File: config.mk
export PLATFORM = ihp-sg13g2
export DESIGN_NAME = pattern_dp_sched
export DESIGN_NICKNAME = d
export VERILOG_FILES = /design/src/rtl/pattern_dp_sched.sv
export SDC_FILE = /design/constraint.sdc
export NUM_CORES = 1
export LEC_CHECK = 0
export BUFFER_PORTS_ARGS = -buffer_cell sg13g2_buf_2
export CORE_MARGIN = 35
export CORE_UTILIZATION = 45
export CTS_BUF_LIST = sg13g2_buf_4 sg13g2_buf_8
export DETAILED_ROUTE_END_ITERATION = 10
export PLACE_DENSITY = 0.82
export SLEW_MARGIN = 20
export SYNTH_ARGS = -nofsm -noshare
export SYNTH_HDL_FRONTEND = slang
export SYNTH_SLANG_ARGS = --single-unit
File: constraint.sdc
create_clock -name blif_clk_net -period 1.43 [get_ports blif_clk_net]
set_clock_uncertainty 0.2 [all_clocks]
set_input_delay 0 -clock blif_clk_net [delete_from_list [all_inputs] [get_ports blif_clk_net]]
set_output_delay 0 -clock blif_clk_net [all_outputs]
set_load 0.01 [all_outputs]
File: src/rtl/pattern_dp_sched.sv
// pattern_dp_sched: time-multiplexes one registered pattern datapath between
// NUM_REQ requesters. A round-robin arbiter grants one request and drives its
// vector onto dp_in. The block then waits SETTLE cycles, captures dp_out, and
// returns it on a valid/ready response tagged with the requester id.
//
// Ports:
//   blif_clk_net    clock; all state updates on the rising edge
//   blif_reset_net  synchronous active-high reset
//   req_valid/req_vec/req_ready   per-requester request, one-hot grant
//   dp_in / dp_out  datapath drive vector and datapath result
//   rsp_valid/rsp_ready/rsp_id/rsp_data   response port
//   busy            high whenever the scheduler is not idle
// Optional build macro PATTERN_DP_SIG_EN adds sig_clr (in) and sig (out), a
// 16-bit MISR over every accepted response.
module pattern_dp_sched #(
  parameter int unsigned NUM_REQ = 4,
  parameter int unsigned IN_W    = 11,
  parameter int unsigned OUT_W   = 9,
  parameter int unsigned SETTLE  = 2,
  parameter int unsigned ID_W    = 2
) (
  input  logic                    blif_clk_net,
  input  logic                    blif_reset_net,
  input  logic [NUM_REQ-1:0]      req_valid,
  input  logic [NUM_REQ*IN_W-1:0] req_vec,
  output logic [NUM_REQ-1:0]      req_ready,
  output logic [IN_W-1:0]         dp_in,
  input  logic [OUT_W-1:0]        dp_out,
  output logic                    rsp_valid,
  input  logic                    rsp_ready,
  output logic [ID_W-1:0]         rsp_id,
  output logic [OUT_W-1:0]        rsp_data,
  output logic                    busy
`ifdef PATTERN_DP_SIG_EN
  ,
  input  logic                    sig_clr,
  output logic [15:0]             sig
`endif
);

  localparam int unsigned CNT_W = (SETTLE < 1) ? 1 : $clog2(SETTLE + 1);

  typedef enum logic [1:0] {ST_IDLE, ST_WAIT, ST_RESP} state_e;

  state_e              state_q;
  logic [CNT_W-1:0]    cnt_q;
  logic [ID_W-1:0]     rr_ptr_q;
  logic [ID_W-1:0]     rr_ptr_d;
  logic [IN_W-1:0]     dp_in_q;
  logic                rsp_valid_q;
  logic [ID_W-1:0]     rsp_id_q;
  logic [OUT_W-1:0]    rsp_data_q;
  logic                busy_q;

  logic [NUM_REQ-1:0]  grant_c;
  logic [ID_W-1:0]     grant_idx_c;
  logic [IN_W-1:0]     sel_vec_c;
  logic                found_c;
  logic                rsp_hs_c;

  // Round-robin search: first valid at or above rr_ptr, then wrap to below it.
  always_comb begin
    grant_c     = '0;
    grant_idx_c = '0;
    sel_vec_c   = '0;
    found_c     = 1'b0;
    for (int i = 0; i < int'(NUM_REQ); i++) begin
      if (!found_c && (i >= int'(rr_ptr_q)) &&
          ((req_valid & (NUM_REQ'(1) << i)) != '0)) begin
        found_c     = 1'b1;
        grant_c     = NUM_REQ'(1) << i;
        grant_idx_c = ID_W'(i);
        sel_vec_c   = IN_W'(req_vec >> (i * int'(IN_W)));
      end
    end
    for (int i = 0; i < int'(NUM_REQ); i++) begin
      if (!found_c && (i < int'(rr_ptr_q)) &&
          ((req_valid & (NUM_REQ'(1) << i)) != '0)) begin
        found_c     = 1'b1;
        grant_c     = NUM_REQ'(1) << i;
        grant_idx_c = ID_W'(i);
        sel_vec_c   = IN_W'(req_vec >> (i * int'(IN_W)));
      end
    end
    // Grants are only offered while idle.
    if (state_q != ST_IDLE) begin
      grant_c = '0;
      found_c = 1'b0;
    end
  end

  assign rr_ptr_d = (grant_idx_c == ID_W'(NUM_REQ - 1)) ? '0 : grant_idx_c + ID_W'(1);
  assign rsp_hs_c = (state_q == ST_RESP) && rsp_ready;

  // Scheduler FSM with registered datapath drive and response outputs.
  always_ff @(posedge blif_clk_net) begin
    if (blif_reset_net) begin
      state_q     <= ST_IDLE;
      cnt_q       <= '0;
      rr_ptr_q    <= '0;
      dp_in_q     <= '0;
      rsp_valid_q <= 1'b0;
      rsp_id_q    <= '0;
      rsp_data_q  <= '0;
      busy_q      <= 1'b0;
    end else begin
      case (state_q)
        ST_IDLE: begin
          if (found_c) begin
            dp_in_q  <= sel_vec_c;
            rsp_id_q <= grant_idx_c;
            rr_ptr_q <= rr_ptr_d;
            cnt_q    <= CNT_W'(SETTLE);
            busy_q   <= 1'b1;
            state_q  <= ST_WAIT;
          end
        end
        ST_WAIT: begin
          cnt_q <= cnt_q - CNT_W'(1);
          // Last settle cycle: dp_out now reflects dp_in.
          if (cnt_q == CNT_W'(1)) begin
            rsp_data_q  <= dp_out;
            rsp_valid_q <= 1'b1;
            state_q     <= ST_RESP;
          end
        end
        ST_RESP: begin
          if (rsp_hs_c) begin
            rsp_valid_q <= 1'b0;
            busy_q      <= 1'b0;
            state_q     <= ST_IDLE;
          end
        end
        default: state_q <= ST_IDLE;
      endcase
    end
  end

  assign req_ready = grant_c;
  assign dp_in     = dp_in_q;
  assign rsp_valid = rsp_valid_q;
  assign rsp_id    = rsp_id_q;
  assign rsp_data  = rsp_data_q;
  assign busy      = busy_q;

`ifdef PATTERN_DP_SIG_EN
  logic [15:0] sig_q;
  logic        sig_fb_c;

  // Feedback taps for x^16 + x^12 + x^5 + 1.
  assign sig_fb_c = sig_q[15] ^ sig_q[11] ^ sig_q[4];

  // Response signature; clear takes priority over an accepted response.
  always_ff @(posedge blif_clk_net) begin
    if (blif_reset_net || sig_clr) begin
      sig_q <= 16'hFFFF;
    end else if (rsp_hs_c) begin
      sig_q <= {sig_q[14:0], sig_fb_c} ^ 16'(rsp_data_q);
    end
  end

  assign sig = sig_q;
`endif

endmodule

==> results of run 1 <==
-- worst max-delay path, delay by kind of cell --
family | cells | cell delay [ns]
buffers and inverters | 3 | 0.59
AND/OR/NAND/NOR | 3 | 0.45
AO/OA/AOI/OAI | 2 | 0.25
-- Yosys cell counts --
library cell  number
a21o_1             5
a21oi_1           18
nor2b_1            3
dfrbpq_1          30
nand2_1           25
nor3_1             3
nor2_1             9
a221oi_1          26
buf_4              1
and3_1             1
inv_1             19
tiehi              1
o21ai_1            4
buf_8              1
a22oi_1           12
buf_1             10
nand2b_1           2
and2_1            25
buf_2              3
or2_1              3
-- flip-flops by register name, summed over array words and instances (netlist names) --
register,count
busy,1
dp_in,11
rsp_valid,1
rr_ptr_q,2
rsp_id,2
cnt_q,2
state_q,2
rsp_data,9
-- cell type report --
cell class	instances	area share
Timing Repair Buffer	175	0.376
Sequential cell	30	0.278
Multi-Input combinational cell	136	0.258
Tie cell	30	0.0411
Clock buffer	9	0.0247
Inverter	19	0.0199
Clock inverter	2	0.00206
-- power by group through the flow --
stage / clock [mW] / combinational (mW) / sequential [mW]
2_1_floorplan: 0 / 0.170 / 1.25
3_3_place_gp: 0 / 0.331 / 1.25
3_5_place_dp: 0 / 0.339 / 1.25
4_1_cts: 0.441 / 0.440 / 1.24
5_1_grt: 0.482 / 0.531 / 1.24
6_report: 0.444 / 0.497 / 1.24
-- metal layers --
| metal | track usage | vias to the layer above | share of wire |
|---|---|---|---|
| Metal3 | 0.0958 | 191 | 0.37 |
| Metal1 | - | 1106 | - |
| Metal2 | 0.193 | 1169 | 0.50 |
| Metal4 | 0.0144 | 4 | 0.13 |
| Metal5 | 0 | - | 0.0016 |
-- kinds of logic (layout without fill, tap and decap cells) --
kind of cell	after synthesis	in the layout
other	1	30
AOI/OAI and AO/OA	65	65
and+or+nand+nor	71	71
buffers and inverters	34	205
DFF	30	30
-- final timing paths --
kind / start / endpoint / slack, ns / cells after the start
worst min-delay path: req_valid[0] / req_ready[0] / 0.06 / 3
worst min register to register: rsp_data[2] / rsp_data[2] / 0.10 / 2
worst max register to register: rr_ptr_q[1] / dp_in[10] / 0.01 / 7
worst max-delay path: req_valid[1] / dp_in[10] / -0.0006 / 8
-- timing repair --
action,CTS,global route
setup buffers,1,8
pin swaps,1,4
resized for setup,2,9
setup endpoints to repair,7,16
endpoints found under the hold margin,27,0
hold buffers,58,0
-- stage by stage --
stage	TNS, ns	cells	power [mW]	utilization
6_report	-0.000630	401	2.18	0.808
5_1_grt	-0.253	401	2.26	0.808
4_1_cts	0	393	2.12	0.794
3_5_place_dp	-0.0164	323	1.59	0.626
3_3_place_gp	0	323	1.58	0.626
2_1_floorplan	0	230	1.42	-
==> results.md, run 1 <==
* Final Max Tran Viols at 0
* Root cell of the clock tree: buf_4
* Multi-input gate area at 1360 µm²
* GRT Residual Overflow at 0
* Tap cells at 0
* Setup violations, final at 1
* Initial cell density of the core at 0.469
* Peak supply drop at 4.95 mV
* Metal2 WL at 6.69 mm
* Setup ws final at -0.000630 ns
* Die X at 153 µm
* Initial antenna violation count at 0
* Mapped Area at 3080 µm²
* FILL cells at 247
* Metal3 wire length at 4.99 mm
* Post-synthesis cell count at 201
* #FFs+latches synth at 30
* Worst setup EP type: flip-flop
* Ports at 88
* Iter 0 DRT Violations at 340
* Placer Congestion at 0.585
* Final Hold Vio Count at 0
* Diode count at 0
* Slowest stage delay, CP at 0.36 ns
* FMAX at 699 MHz
* CTS Buffer Depth at 2
* Clock Power Share at 0.203
* Final HPWL DP at 8.15 mm
* Leakage power at 131 nW
* Clock latency at the later pin of the worst-skew pair at 0.22 ns
* Sequential power share at 0.569
* CP max stage cell: dlygate4sd3_1
* Final nets at 461
* CTS Buf Count at 9
* DRC at 0
* Crit path top cell by count: a221oi_1
* CP cell instances: dlygate4sd3_1, buf_2, or2_1, nor3_1, nand2b_2, buf_4, a221oi_1, a221oi_1
* Synth top area share at 0.478
* Metal4 Routed Length at 1.67 mm
* Simple-gate portion of the synthesized area at 0.191
* P_int at 1.70 mW
* Synth cell types at 20
* Outcome: finished with violations
* Share of cells above drive strength 1 at 0.279
* Max transition margin at 0.921
* Main combinational cell family by area after synthesis: compound AO/OA/AOI/OAI gates
* Critical path data arrival time at 1.30 ns
* Vias at 2,470
* Power Dens Cells at 413 nW/µm²
* Worst-Margin Slew at 0.199 ns
* Gr usage total at 0.0728
* Mux contribution to synthesized area at 0
* Total die area at 23,300 µm²
* Clk sinks at 30
* Site Rows at 21
* CTS tree: built
* Final Critical Period at 1.43 ns
* Vias in the first global route at 2,302
* XOR/XNOR Fraction of Synth Area at 0
* Mean Syn Cell Area at 15.3 µm²
* Crit share post-route at 1.00
* Die height at 153 µm
* Switching power total at 481 µW
* Seq/Total Area, Yosys at 0.478
* Power share of the combinational group at 0.228
* Commonest non-fill, non-tap cell in the layout: buf_2
* DR WL/cell at 33.4 µm
* Final hold slack at 0.0562 ns
* Final wirelength at 13.4 mm
* Critical path fanouts, max at 8
* Synth area leader: dfrbpq_1
* Register area at 1470 µm²
* Final Instance Area at 5290 µm²
* Vias per cell at 6.16
* Clock transition at the registers of the reported paths at 0.04 ns
* First-pass GRT wire length at 18.3 mm
* IO buf count at 87
* # H-tree levels at 3
* Antenna Nets Post-Route at 0
* Compound-Gate Fraction of Synth Area at 0.251
* CP Launch Type: input port
* RSZ-0062 raised after global routing: yes
* Dpl ws at -0.00587 ns
* Instance area at placement at 4100 µm²
* Most frequent cells in the layout: buf_2 (96), dlygate4sd3_1 (58), tiehi (30)
* Synth area leaders: dfrbpq_1 (48%), a221oi_1 (12%), and2_1 (7.4%)
* Core ar. at 6550 µm²
* Sw Ratio at 0.220
* Maxcap violations at 0
* Worst EP required at 1.30 ns
* Pre-Repair DR Iteration Count at 4
* Pins over their fanout limit at 0
* Setup Crit Path Kind: in2reg
* Ys Warns at 1
* Worst Hold Class: in2out
* Violated checks: setup timing
* Largest net degree at the start of global routing at 9
* P&R area growth vs syn at 72.1%
Power figures use the tool's default switching activity.
==> run 2: changes to the inputs <==
BUFFER_PORTS_ARGS = -buffer_cell sg13g2_buf_4   (was -buffer_cell sg13g2_buf_2)
==> run 2 against run 1 <==
Against the previous run:
- the run still ends with setup timing unresolved
- combinational power grew 14%
- largest cell class unchanged
- sequential cell count is the same
- register-to-register slack lost 0.04 ns
- first-iteration DRC count shrank 24%
- critical path type is now reg2reg
==> results.md, run 2 (synthesized netlist as in run 1, its figures left out) <==
* Die X at 153 µm (unchanged)
* Tap cells at 0 (unchanged)
* Final HPWL DP at 8.32 mm (was 8.15 mm)
* Register area at 1470 µm² (unchanged)
* Final Critical Period at 1.46 ns (was 1.43 ns)
* Worst Hold Class: in2reg (was in2out)
* Final Hold Vio Count at 0 (unchanged)
* GRT Residual Overflow at 0 (unchanged)
* Vias per cell at 6.04 (was 6.16)
* Pre-Repair DR Iteration Count at 4 (unchanged)
* Final Max Tran Viols at 0 (unchanged)
* Core Util, Final at 0.885 (was 0.808)
* P&R area growth vs syn at 88.7% (was 72.1%)
* Clock latency at the later pin of the worst-skew pair at 0.22 ns (about the same)
* Final Instance Area at 5800 µm² (was 5290 µm²)
* Worst Path Buf+Inv at 3 (unchanged)
* Vias at 2,433 (was 2,470)
* Root cell of the clock tree: buf_4 (unchanged)
* Most frequent cells in the layout: buf_4 (97), dlygate4sd3_1 (58), tiehi (30) (was buf_2 (96), dlygate4sd3_1 (58), tiehi (30))
* Critical path data arrival time at 1.31 ns (was 1.30 ns)
* CTS tree: built (unchanged)
* Die height at 153 µm (unchanged)
* DRC at 0 (unchanged)
* Crit share post-route at 1.02 (was 1.00)
* RSZ-0062 raised after global routing: yes (unchanged)
* Ports at 88 (unchanged)
* Final hold slack at 0.0260 ns (was 0.0562 ns)
* Pins over their fanout limit at 0 (unchanged)
* Slowest stage delay, CP at 0.24 ns (was 0.36 ns)
* Delay-heaviest family, CP: compound AO/OA/AOI/OAI gates (was buffers and inverters)
* Final wirelength at 13.7 mm (was 13.4 mm)
* Diode count at 0 (unchanged)
* Peak supply drop at 3.75 mV (was 4.95 mV)
* Critical path origin: rr_ptr_q[1] (was req_valid[1])
* Gr usage total at 0.0724 (was 0.0728)
* Worst-Margin Slew at 0.222 ns (was 0.199 ns)
* Max transition margin at 0.912 (was 0.921)
* Switching power total at 518 µW (was 481 µW)
* # H-tree levels at 3 (unchanged)
* Initial cell density of the core at 0.469 (unchanged)
* Setup ws final at -0.0344 ns (was -0.000630 ns)
* CTS Buffer Depth at 2 (unchanged)
* Total die area at 23,300 µm² (unchanged)
* Largest net degree at the start of global routing at 9 (unchanged)
* FMAX at 683 MHz (was 699 MHz)
* Commonest non-fill, non-tap cell in the layout: buf_4 (was buf_2)
* IO buf count at 87 (unchanged)
* Iter 0 DRT Violations at 260 (was 340)
* Share of cells above drive strength 1 at 0.268 (was 0.279)
* Total power at 2.28 mW (was 2.18 mW)
* Antenna Nets Post-Route at 0 (unchanged)
* CP max stage cell: a221oi_1 (was dlygate4sd3_1)
* Multi-input gate area at 1360 µm² (unchanged)
* Maxcap violations at 0 (unchanged)
* Vias in the first global route at 2,337 (was 2,302)
* CP Launch Type: flip-flop (was input port)
* Placer Congestion at 0.573 (was 0.585)
* Instance area at placement at 4580 µm² (was 4100 µm²)
* DR WL/cell at 34.1 µm (was 33.4 µm)
* Violated checks: setup timing (unchanged)
* Site Rows at 21 (unchanged)
* Setup violations, final at 3 (was 1)
* Sequential power share at 0.546 (was 0.569)
* Worst setup EP type: flip-flop (unchanged)
* Outcome: finished with violations (unchanged)
* Sw Ratio at 0.227 (was 0.220)
* Initial antenna violation count at 0 (unchanged)
* FILL cells at 176 (was 247)
* Core ar. at 6550 µm² (unchanged)
* CP cell instances: inv_4, buf_8, a22oi_1, o21ai_1, buf_4, a22oi_1, a221oi_1 (was dlygate4sd3_1, buf_2, or2_1, nor3_1, nand2b_2, buf_4, a221oi_1, a221oi_1)
* Leakage power at 119 nW (was 131 nW)
* Clock Power Share at 0.206 (was 0.203)
* CTS Buf Count at 9 (unchanged)
* Setup Crit Path Kind: reg2reg (was in2reg)
* Power share of the combinational group at 0.248 (was 0.228)
* Number of flip-flops in the largest register at 11 (unchanged)
* P_int at 1.76 mW (was 1.70 mW)
* Clock transition at the registers of the reported paths at 0.05 ns (was 0.04 ns)
* Reg-to-Reg Start: rr_ptr_q[1] (unchanged)
* Critical path fanouts, max at 6 (was 8)
* First-pass GRT wire length at 18.6 mm (was 18.3 mm)
* Power Dens Cells at 393 nW/µm² (was 413 nW/µm²)
* Worst EP required at 1.28 ns (was 1.30 ns)
* Crit path top cell by count: a22oi_1 (was a221oi_1)
* Min-Delay Startpoint: req_valid[0] (unchanged)
* Final nets at 463 (was 461)
* Clk sinks at 30 (unchanged)
[run 2: cell types whose count changed in the layout (fill, tap and decap cells not counted), sizes merged]
cell / before / now
buf: 126 / 127
dlygate4sd2: 0 / 1
[run 2: power by group through the flow]
stage	registers (mW)	logic, mW	clock network, mW
finish	1.25	0.565	0.470
global route	1.25	0.599	0.514
CTS	1.24	0.503	0.458
detailed placement	1.25	0.398	0
global placement	1.25	0.392	0
floorplan	1.25	0.170	0
[run 2: per-layer routing]
layer / wire length (µm) / share of wire / GRT usage / vias up
Metal5: 22 / 0.0016 / 0 / -
Metal4: 1380 / 0.10 / 0.00636 / 2
Metal3: 5340 / 0.39 / 0.0998 / 174
Metal2: 7000 / 0.51 / 0.194 / 1145
Metal1: - / - / - / 1112
[run 2: worst reg2reg max path, stage by stage (launching register included)]
cell      delay [ns]
dfrbpq_2        0.22
inv_4           0.04
buf_8           0.07
a22oi_1         0.06
o21ai_1         0.19
buf_4           0.18
a22oi_1         0.09
a221oi_1        0.24
[run 2: path summary, 6_finish.rpt]
kind                       to  slack, ns  depth (start not counted)
setup / recovery     dp_in[5]      -0.03                          7
hold / removal       dp_in[1]       0.03                          5
setup reg to reg     dp_in[5]      -0.03                          7
hold reg to reg   rsp_data[7]       0.10                          2
[run 2: timing repair]
item / in CTS / in global routing
setup buffers: 0 / 8
hold endpoints to repair: 30 / 0
pin swaps: 0 / 9
hold buffers: 59 / 0
endpoints found under the setup margin: 1 / 16
cloned: 0 / 0
gates resized for setup: 1 / 16
[run 2: layout make-up]
class,instances,share of cell area
inverter,19,0.0188
multi-input combinational,136,0.235
timing repair buffer,177,0.431
sequential,30,0.254
tie,30,0.0375
clock inverter,2,0.00188
clock buffer,9,0.0225
[run 2: metrics by stage]
step	worst slack, ns	setup TNS, ns	instances
detailed placement	0.0378	0	325
CTS	0.0372	0	395
finish	-0.0344	-0.0819	403
floorplan	0.106	0	230
global placement	0.0910	0	325
global route	-0.123	-0.648	403
==> run 3: changes to the inputs <==
REMOVE_ABC_BUFFERS = 1   (was default)
==> run 3 against run 2 <==
Against the previous run:
- the run still ends with setup timing unresolved
- sequential power barely moved
- sequential share of layout area barely moved
- global-route usage barely moved
- die area did not move
- clock-buffer cell count did not move
- final cell count rose by 0.25%
- critical path depth did not move
- largest power group unchanged
- highest routed layer unchanged
- sequential cell count did not move
- cell area barely moved
==> results.md, run 3 (synthesized netlist as in run 1, its figures left out) <==
* Commonest non-fill, non-tap cell in the layout: buf_4 (unchanged)
* Final hold slack at 0.0379 ns (was 0.0260 ns)
* Vias at 2,562 (was 2,433)
* # H-tree levels at 3 (unchanged)
* Violated checks: setup timing (unchanged)
* IO buf count at 87 (unchanged)
* FMAX at 680 MHz (was 683 MHz)
* Final Hold Vio Count at 0 (unchanged)
* DR WL/cell at 35.5 µm (was 34.1 µm)
* Vias per cell at 6.34 (was 6.04)
* Clk sinks at 30 (unchanged)
* Gr usage total at 0.0726 (was 0.0724)
* Iter 0 DRT Violations at 390 (was 260)
* Critical path data arrival time at 1.34 ns (was 1.31 ns)
* Metal3 wire length at 5.74 mm (was 5.34 mm)
* Final Critical Period at 1.47 ns (was 1.46 ns)
* Power Dens Cells at 394 nW/µm² (was 393 nW/µm²)
* Dpl ws at -0.0660 ns (was 0.0378 ns)
* Diode count at 0 (unchanged)
* Setup Crit Path Kind: reg2reg (unchanged)
* CTS tree: built (unchanged)
* Final nets at 464 (was 463)
* Setup ws final at -0.0411 ns (was -0.0344 ns)
* Crit share post-route at 1.03 (was 1.02)
* RSZ-0062 raised after global routing: yes (unchanged)
* CTS Buffer Depth at 2 (unchanged)
* Vias in the first global route at 2,411 (was 2,337)
* Final Max Tran Viols at 0 (unchanged)
* Ports at 88 (unchanged)
* Placer Congestion at 0.600 (was 0.573)
* DRC at 0 (unchanged)
* Worst EP required at 1.30 ns (was 1.28 ns)
* Total power at 2.29 mW (was 2.28 mW)
* P&R area growth vs syn at 88.8% (was 88.7%)
* Clock latency at the later pin of the worst-skew pair at 0.22 ns (about the same)
* Critical path fanouts, max at 5 (was 6)
* Total die area at 23,300 µm² (unchanged)
* Setup_tns at -0.135 ns (was -0.0819 ns)
* Worst setup EP type: flip-flop (unchanged)
* Outcome: finished with violations (unchanged)
* Final wirelength at 14.3 mm (was 13.7 mm)
* Max transition margin at 0.916 (was 0.912)
* Root cell of the clock tree: buf_4 (unchanged)
* CP Launch Type: flip-flop (unchanged)
* Setup violations, final at 4 (was 3)
* Leakage power at 117 nW (was 119 nW)
* Initial cell density of the core at 0.469 (unchanged)
* Initial antenna violation count at 0 (unchanged)
* Most frequent cells in the layout: buf_4 (97), dlygate4sd3_1 (58), tiehi (30) (unchanged)
* Finished Layout Cells at 404 (was 403)
* Flop-to-flop setup slack at -0.04 ns (was -0.03 ns)
* Final HPWL DP at 8.49 mm (was 8.32 mm)
* Metal4 Routed Length at 1.95 mm (was 1.38 mm)
* Number of flip-flops in the largest register at 11 (unchanged)
* Pins over their fanout limit at 0 (unchanged)
* GRT Residual Overflow at 0 (unchanged)
* Site Rows at 21 (unchanged)
* Clock transition at the registers of the reported paths at 0.04 ns (was 0.05 ns)
* Worst-Margin Slew at 0.210 ns (was 0.222 ns)
* Maxcap violations at 0 (unchanged)
* Worst Hold Class: in2out (was in2reg)
* Peak supply drop at 4.60 mV (was 3.75 mV)
* Largest net degree at the start of global routing at 9 (unchanged)
* Tap cells at 0 (unchanged)
* Pre-Repair DR Iteration Count at 5 (was 4)
* Core ar. at 6550 µm² (unchanged)
* Share of cells above drive strength 1 at 0.270 (was 0.268)
* First-pass GRT wire length at 18.6 mm (about the same)
* CTS Buf Count at 9 (unchanged)
* Die X at 153 µm (unchanged)
* Die height at 153 µm (unchanged)
* FILL cells at 179 (was 176)
* Top layer in use: Metal5 (unchanged)
* Antenna Nets Post-Route at 0 (unchanged)
* # placed instances at 329 (was 325)
* Metal2 WL at 6.64 mm (was 7.00 mm)
[run 3: cell count changes in the layout (fill, tap and decap cells not counted), sizes merged]
| cell | before | now |
|---|---|---|
| dlygate4sd2 | 1 | 0 |
| buf | 127 | 129 |
[run 3: final timing paths]
| kind | startpoint | depth (start not counted) | end |
|---|---|---|---|
| min reg2reg | rsp_data[4] | 2 | rsp_data[4] |
| max | rr_ptr_q[1] | 7 | dp_in[6] |
| min | req_valid[0] | 3 | req_ready[0] |
| max reg2reg | rr_ptr_q[1] | 7 | dp_in[6] |
[run 3: layer usage]
layer | GRT usage | vias up
Metal1 | - | 1111
Metal3 | 0.109 | 238
Metal5 | 0 | -
Metal4 | 0.00860 | 2
Metal2 | 0.182 | 1211
[run 3: repair_timing]
item	4_1_cts	5_1_grt
pin swaps	1	6
hold buffers	58	0
endpoints found under the setup margin	13	14
endpoints found under the hold margin	30	0
gates resized for setup	0	13
setup buffers	2	4
[run 3: where the power goes]
group | total [mW] | internal [mW] | switching (mW)
registers | 1.25 | 1.21 | 0.0354
clock network | 0.464 | 0.235 | 0.229
logic | 0.578 | 0.316 | 0.261
[run 3: final cells by class]
class / instances / area (µm²) / share of cell area
Clock buffer: 9 / 131 / 0.0225
Timing Repair Buffer: 178 / 2500 / 0.431
Inverter: 19 / 109 / 0.0188
Multi-Input combinational cell: 136 / 1370 / 0.235
Sequential cell: 30 / 1470 / 0.253
Tie cell: 30 / 218 / 0.0375
Clock inverter: 2 / 10.9 / 0.00188
[run 3: stage by stage]
step,utilization,instance area [µm²]
2_1_floorplan,-,3150
3_3_place_gp,0.706,4630
3_5_place_dp,0.706,4630
4_1_cts,0.874,5730
5_1_grt,0.886,5810
6_report,0.886,5810
[run 3: critical path, stage by stage (launching register included)]
cell and delay [ns]:
dfrbpq_2 0.23, inv_4 0.04, a21o_1 0.11, a221oi_1 0.17
buf_2 0.16, buf_1 0.11, a221oi_1 0.11, a221oi_1 0.19
